## config.mk

```make
export PLATFORM = asap7
export DESIGN_NAME = muldiv_unit
export DESIGN_NICKNAME = d
export VERILOG_FILES = /design/src/rtl/muldiv_unit.sv
export SDC_FILE = /design/constraint.sdc
export NUM_CORES = 1
export LEC_CHECK = 0
export BUFFER_PORTS_ARGS = -buffer_cell BUFx2_ASAP7_75t_R
export CAP_MARGIN = 20
export CORE_UTILIZATION = 62
export CORNER = WC
export CTS_CLUSTER_SIZE = 14
export DETAILED_ROUTE_END_ITERATION = 7
export PLACE_DENSITY = 0.83
export REMOVE_ABC_BUFFERS = 1
export SYNTH_ARGS = -nofsm -noshare
export SYNTH_HDL_FRONTEND = slang
export SYNTH_SLANG_ARGS = --single-unit
```

## constraint.sdc

```tcl
# times in ps, capacitances in fF
create_clock -name clk -period 1528 [get_ports clk]
set_input_delay 76.4 -clock clk [delete_from_list [all_inputs] [get_ports clk]]
set_output_delay 76.4 -clock clk [all_outputs]
set_load 3 [all_outputs]
```

## src/rtl/muldiv_unit.sv

```systemverilog
// muldiv_unit: multi-cycle unsigned multiply / divide engine.
// Shift-add multiply and restoring divide, one radix-2 step per clock.
// Operands are latched when a start is accepted. The 2*WIDTH result is
// registered and announced by a one-cycle done strobe.
module muldiv_unit #(
  parameter int          WIDTH  = 32,
  parameter logic [3:0]  MUL_OP = 4'h2,
  parameter logic [3:0]  DIV_OP = 4'h3
) (
  input  logic             clk,
  input  logic             rst,
  input  logic             start,
  input  logic [3:0]       aluop,
  input  logic [WIDTH-1:0] a,
  input  logic [WIDTH-1:0] b,
  output logic             busy,
  output logic             done,
  output logic [WIDTH-1:0] result_lo,
  output logic [WIDTH-1:0] result_hi,
  output logic             div_by_zero
);

  localparam int            CW       = $clog2(WIDTH + 1);
  localparam logic [CW-1:0] CNT_LOAD = CW'(WIDTH);
  localparam logic [CW-1:0] CNT_ONE  = CW'(1);

  typedef enum logic [1:0] {
    S_IDLE = 2'd0,
    S_MUL  = 2'd1,
    S_DIV  = 2'd2,
    S_DONE = 2'd3
  } state_t;

  state_t             state_q, state_d;
  logic [CW-1:0]      cnt_q, cnt_d;
  logic [WIDTH-1:0]   opa_q, opa_d;       // multiplicand, or dividend shifting into quotient
  logic [WIDTH-1:0]   opb_q, opb_d;       // divisor
  logic [2*WIDTH-1:0] acc_q, acc_d;       // product accumulator; low half starts as multiplier
  logic [WIDTH:0]     rem_q, rem_d;       // partial remainder
  logic [WIDTH-1:0]   res_lo_q, res_lo_d;
  logic [WIDTH-1:0]   res_hi_q, res_hi_d;
  logic               dbz_q, dbz_d;

  logic               is_mul_s;
  logic               is_div_s;
  logic               can_accept_s;
  logic               accept_s;
  logic               b_zero_s;
  logic               last_s;

  logic [WIDTH:0]     mul_sum_s;
  logic [2*WIDTH-1:0] mul_acc_s;
  logic [WIDTH:0]     div_shift_s;
  logic [WIDTH:0]     div_diff_s;
  logic               div_neg_s;
  logic [WIDTH:0]     div_rem_s;
  logic [WIDTH-1:0]   div_quo_s;

  assign is_mul_s     = (aluop == MUL_OP);
  assign is_div_s     = (aluop == DIV_OP);
  assign can_accept_s = (state_q == S_IDLE) || (state_q == S_DONE);
  assign accept_s     = start && can_accept_s && (is_mul_s || is_div_s);
  assign b_zero_s     = (b == {WIDTH{1'b0}});
  assign last_s       = (cnt_q == CNT_ONE);

  // Multiply step: add multiplicand to the upper half when the multiplier
  // LSB (acc_q[0]) is set, then shift the whole accumulator right by one.
  assign mul_sum_s = {1'b0, acc_q[2*WIDTH-1:WIDTH]}
                   + (acc_q[0] ? {1'b0, opa_q} : {(WIDTH+1){1'b0}});
  assign mul_acc_s = {mul_sum_s, acc_q[WIDTH-1:1]};

  // Divide step: shift in the next dividend MSB, trial-subtract the divisor,
  // keep the shifted value when the difference is negative.
  assign div_shift_s = (rem_q << 1) | {{WIDTH{1'b0}}, opa_q[WIDTH-1]};
  assign div_diff_s  = div_shift_s - {1'b0, opb_q};
  assign div_neg_s   = div_diff_s[WIDTH];
  assign div_rem_s   = div_neg_s ? div_shift_s : div_diff_s;
  assign div_quo_s   = {opa_q[WIDTH-2:0], ~div_neg_s};

  // State register.
  always_ff @(posedge clk or posedge rst) begin
    if (rst) begin
      state_q <= S_IDLE;
    end else begin
      state_q <= state_d;
    end
  end

  // Next-state logic.
  always_comb begin
    state_d = state_q;
    case (state_q)
      S_IDLE, S_DONE: begin
        if (accept_s) begin
          if (is_div_s && b_zero_s) begin
            state_d = S_DONE;
          end else if (is_mul_s) begin
            state_d = S_MUL;
          end else begin
            state_d = S_DIV;
          end
        end else begin
          state_d = S_IDLE;
        end
      end
      S_MUL: begin
        if (last_s) begin
          state_d = S_DONE;
        end else begin
          state_d = S_MUL;
        end
      end
      S_DIV: begin
        if (last_s) begin
          state_d = S_DONE;
        end else begin
          state_d = S_DIV;
        end
      end
      default: state_d = S_IDLE;
    endcase
  end

  // Output decode: busy while iterating, done only in the completion state.
  always_comb begin
    busy = 1'b0;
    done = 1'b0;
    case (state_q)
      S_MUL:   busy = 1'b1;
      S_DIV:   busy = 1'b1;
      S_DONE:  done = 1'b1;
      default: begin
        busy = 1'b0;
        done = 1'b0;
      end
    endcase
  end

  // Datapath next values: latch on accept, iterate, capture results on the last step.
  always_comb begin
    cnt_d    = cnt_q;
    opa_d    = opa_q;
    opb_d    = opb_q;
    acc_d    = acc_q;
    rem_d    = rem_q;
    res_lo_d = res_lo_q;
    res_hi_d = res_hi_q;
    dbz_d    = dbz_q;
    case (state_q)
      S_IDLE, S_DONE: begin
        if (accept_s) begin
          opa_d = a;
          opb_d = b;
          cnt_d = CNT_LOAD;
          acc_d = {{WIDTH{1'b0}}, b};
          rem_d = {(WIDTH+1){1'b0}};
          if (is_div_s && b_zero_s) begin
            res_lo_d = {WIDTH{1'b1}};
            res_hi_d = a;
            dbz_d    = 1'b1;
          end else begin
            dbz_d    = dbz_q;
          end
        end else begin
          cnt_d = cnt_q;
        end
      end
      S_MUL: begin
        acc_d = mul_acc_s;
        cnt_d = cnt_q - CNT_ONE;
        if (last_s) begin
          res_lo_d = mul_acc_s[WIDTH-1:0];
          res_hi_d = mul_acc_s[2*WIDTH-1:WIDTH];
          dbz_d    = 1'b0;
        end else begin
          dbz_d    = dbz_q;
        end
      end
      S_DIV: begin
        rem_d = div_rem_s;
        opa_d = div_quo_s;
        cnt_d = cnt_q - CNT_ONE;
        if (last_s) begin
          res_lo_d = div_quo_s;
          res_hi_d = div_rem_s[WIDTH-1:0];
          dbz_d    = 1'b0;
        end else begin
          dbz_d    = dbz_q;
        end
      end
      default: begin
        cnt_d = {CW{1'b0}};
      end
    endcase
  end

  // Datapath and result registers; reset aborts any operation in flight.
  always_ff @(posedge clk or posedge rst) begin
    if (rst) begin
      cnt_q    <= {CW{1'b0}};
      opa_q    <= {WIDTH{1'b0}};
      opb_q    <= {WIDTH{1'b0}};
      acc_q    <= {(2*WIDTH){1'b0}};
      rem_q    <= {(WIDTH+1){1'b0}};
      res_lo_q <= {WIDTH{1'b0}};
      res_hi_q <= {WIDTH{1'b0}};
      dbz_q    <= 1'b0;
    end else begin
      cnt_q    <= cnt_d;
      opa_q    <= opa_d;
      opb_q    <= opb_d;
      acc_q    <= acc_d;
      rem_q    <= rem_d;
      res_lo_q <= res_lo_d;
      res_hi_q <= res_hi_d;
      dbz_q    <= dbz_d;
    end
  end

  assign result_lo   = res_lo_q;
  assign result_hi   = res_hi_q;
  assign div_by_zero = dbz_q;

endmodule

```

==> key figures <==
Run status
  • Status: completed

CTS
  • Worst-path clk slew: 25 ps
  • Post-CTS Setup Bufs: 0
  • CTS buffer count: 30
  • Clock Latency Late Sink: 159 ps
  • Clk root buf: BUFx4
  • CTS tree: done
  • CTS HTree Levels: 1
  • CTS Sinks: 233
  • CTS Buffer Depth: 3

Synthesis
  • Top post-synthesis cells by area: DFFASRHQNx1, AO21x1, XNOR2x2, OA211x2, BUFx2
  • Post-synthesis cell count: 1906
  • #FFs+latches synth: 233
  • Distinct cell type count after synthesis: 43
  • Asr flop ratio synth: 1.00
  • Seq/Total Area, Yosys: 0.345
  • Post-Syn Area: 256 µm²
  • Mean Syn Cell Area: 0.134 µm²
  • Biggest area consumer among synthesized cells: DFFASRHQNx1
  • Ys flop type: DFFASRHQNx1
  • Warnings, synthesis: 1
  • Top cell type's share of synthesized area: 0.345

Setup path
  • Start point of the critical path: acc_q[0]$_DFFE_PP0P_
  • CP Max Fanout: 68
  • R2r startpoint: acc_q[0]$_DFFE_PP0P_
  • Critical Path Sink Type: flop
  • Critical path class: flop to flop
  • CP required: 1648 ps
  • CP startpoint kind: flop
  • Worst EP arrival: 1103 ps

Drt
  • DR vias: 20.9k
  • Post-DR vias/cell: 8.59
  • Post-route DRC: 0
  • Total wire length: 6.74 mm
  • Initial DRC Count: 717
  • Pre-antenna DRT Iters: 4
  • Routed length per instance: 2.77 µm
  • Routed Antenna Nets: 0

Global route
  • Largest net degree at the start of global routing: 71
  • Overflow after GRT: 0
  • Vias in the first global route: 18.6k
  • Tot GR Track Use: 0.158
  • First-pass GRT wire length: 10.1 mm

Power
  • Peak VDD IR: 1680 µV
  • Tot Pwr: 1140 µW
  • Leakage: 2.86 µW
  • Pwr dens: 4010 nW/µm²

Final layout
  • Area Overhead vs Synth: 11.5%
  • Antenna cells: 0
  • Ratio of cells with drive above 1 in the final layout: 0.353
  • Post-Route Utilization: 0.705
  • Design area: 285 µm²
  • Post-Layout Cell Count: 2434
  • Fin nets: 2336

Floorplanning
  • Starting density of the core: 0.632
  • Chip width: 22.3 µm
  • Core box area: 405 µm²
  • I/O pins: 138
  • Die ar.: 498 µm²
  • FP Rows: 74
  • DIE HEIGHT: 22.3 µm

Placed design
  • Placed instance count: 2276
  • Final Wtd Congestion: 0.646
  • Cell Area, Placed: 269 µm²
  • Buffers on Ports: 137
  • DP HPWL: 4.68 mm

Timing
  • RSZ-0062 raised after global routing: no
  • Final Hold Vio Count: 0
  • Fmax: 1020 MHz
  • Final setup viols: 0
  • Min Tclk post-route: 983 ps
  • Slew margin rel.: 0.0690
  • Final Max Tran Viols: 0
  • Worst Skew: 15.9 ps
  • Post-route clock period utilization: 0.643
  • Worst-Margin Slew: 298 ps
  • Final hold slack: 10.1 ps

Hold path
  • Hold path start: a[24]
  • Worst Hold Class: input port to flop

Run
  • Maxcap violations: 0
==> cell type report <==
class | instances | area [µm²]
Tie cell | 233 | 10.2
Multi-Input combinational cell | 1312 | 146
Tap cell | 148 | 4.32
Timing Repair Buffer | 260 | 19.4
Sequential cell | 233 | 88.3
Fill cell | 2006 | 120
Clock buffer | 53 | 8.15
Inverter | 193 | 8.57
Clock inverter | 2 | 0.204
==> path summary, 6_finish.rpt <==
kind / to / slack, ps / cells past startpoint
max in group asynchronous: result_hi[8]$_DFFE_PP0P_ / 1245 / 5
worst max register to register: result_hi[30]$_DFFE_PP0P_ / 545 / 11
worst min-delay path: opa_q[24]$_DFFE_PP0P_ / 10 / 5
min in group asynchronous: result_hi[25]$_DFFE_PP0P_ / 24 / 4
worst max-delay path: result_hi[30]$_DFFE_PP0P_ / 545 / 11
worst min register to register: result_lo[7]$_DFFE_PP0P_ / 82 / 1
==> report_power, final <==
part	internal, µW	leakage [µW]	switching (µW)
combinational	332	2.13	353
clock	79.0	0.154	53.6
sequential	239	0.572	84.1
==> state kept, by name, indices dropped and copies added (netlist names) <==
register     count
result_lo       32
result_hi       32
state_q          2
div_by_zero      1
opa_q           32
rem_q           32
opb_q           32
acc_q           64
cnt_q            6
==> layer usage <==
layer,global-route usage,wire [µm]
M4,0.0432,1260
M3,0.318,3250
M6,0.000124,2
M5,0.0374,248
M2,0.371,1960
M7,0.00571,27
==> synth_stat cells (6+ instances only) <==
cell type and number:
DFFASRHQNx1 233, INVx1 190, AO21x1 173, BUFx2 148, AND2x2 97, OA211x2 96, NAND2x1 92, XNOR2x2 86
OR3x1 83, OA21x2 75, AND3x1 65, NOR2x1 65, OAI21x1 65, AO221x1 62, AOI21x1 54, AO32x1 47
OR2x2 44, MAJx2 27, XOR2x2 23, AO22x1 21, AOI211x1 21, AND4x1 18, OA22x2 18, OR4x1 17
AOI22x1 14, BUFx3 11, BUFx6f 8, OAI22x1 8, XNOR2x1 8, AO211x2 6, AO31x2 6
==> logic make-up (layout without fill, tap and decap cells) <==
logic type	Yosys count	count (layout)	synth area share
AOI/OAI and AO/OA	678	678	0.311
and+or+nand+nor	488	488	0.170
buffers and inverters	360	508	0.0837
DFF	233	233	0.345
xor gates and xnor gates	117	117	0.0738
adders and majority gates	29	29	0.0155
other	1	233	0.000171
==> cells in the final DEF, fill, tap and decap left out, drive strengths merged, types with 14 or more instances in the layout <==
| cell | n |
|---|---|
| OA22 | 18 |
| OR3 | 83 |
| MAJ | 27 |
| AO221 | 62 |
| BUF | 313 |
| AND3 | 65 |
| AO22 | 21 |
| OAI21 | 65 |
| XOR2 | 23 |
| AO21 | 176 |
| AND4 | 18 |
| INV | 195 |
| OR2 | 44 |
| TIEHI | 233 |
| OA21 | 75 |
| OR4 | 17 |
| AOI211 | 21 |
| AND2 | 97 |
| OA211 | 96 |
| AOI21 | 54 |
| AOI22 | 14 |
| NAND2 | 92 |
| XNOR2 | 94 |
| NOR2 | 65 |
| DFFASRHQN | 233 |
| AO32 | 47 |
==> timing repair <==
| item | 4_1_cts | 5_1_grt |
|---|---|---|
| resized for setup | 0 | 0 |
| hold endpoints to repair | 144 | 8 |
| hold buffers | 101 | 2 |
| endpoints found under the setup margin | 0 | 0 |
==> metrics by stage <==
| step | worst slack, ps | setup TNS [ps] |
|---|---|---|
| after global routing | 556 | 0 |
| after detailed placement | 612 | 0 |
| after global placement | 618 | 0 |
| after floorplan | -472 | -42458 |
| after CTS | 604 | 0 |
| final | 545 | 0 |
==> critical path, stage by stage, from the launching register on <==
cell,delay (ps)
DFFASRHQNx1,82
BUFx5,89
INVx1,174
OA211x2,122
AO32x1,61
OA21x2,48
OA211x2,60
OA211x2,53
OR4x1,59
XOR2x2,53
AO221x1,43
OA22x2,36
Power figures use the tool's default switching activity.
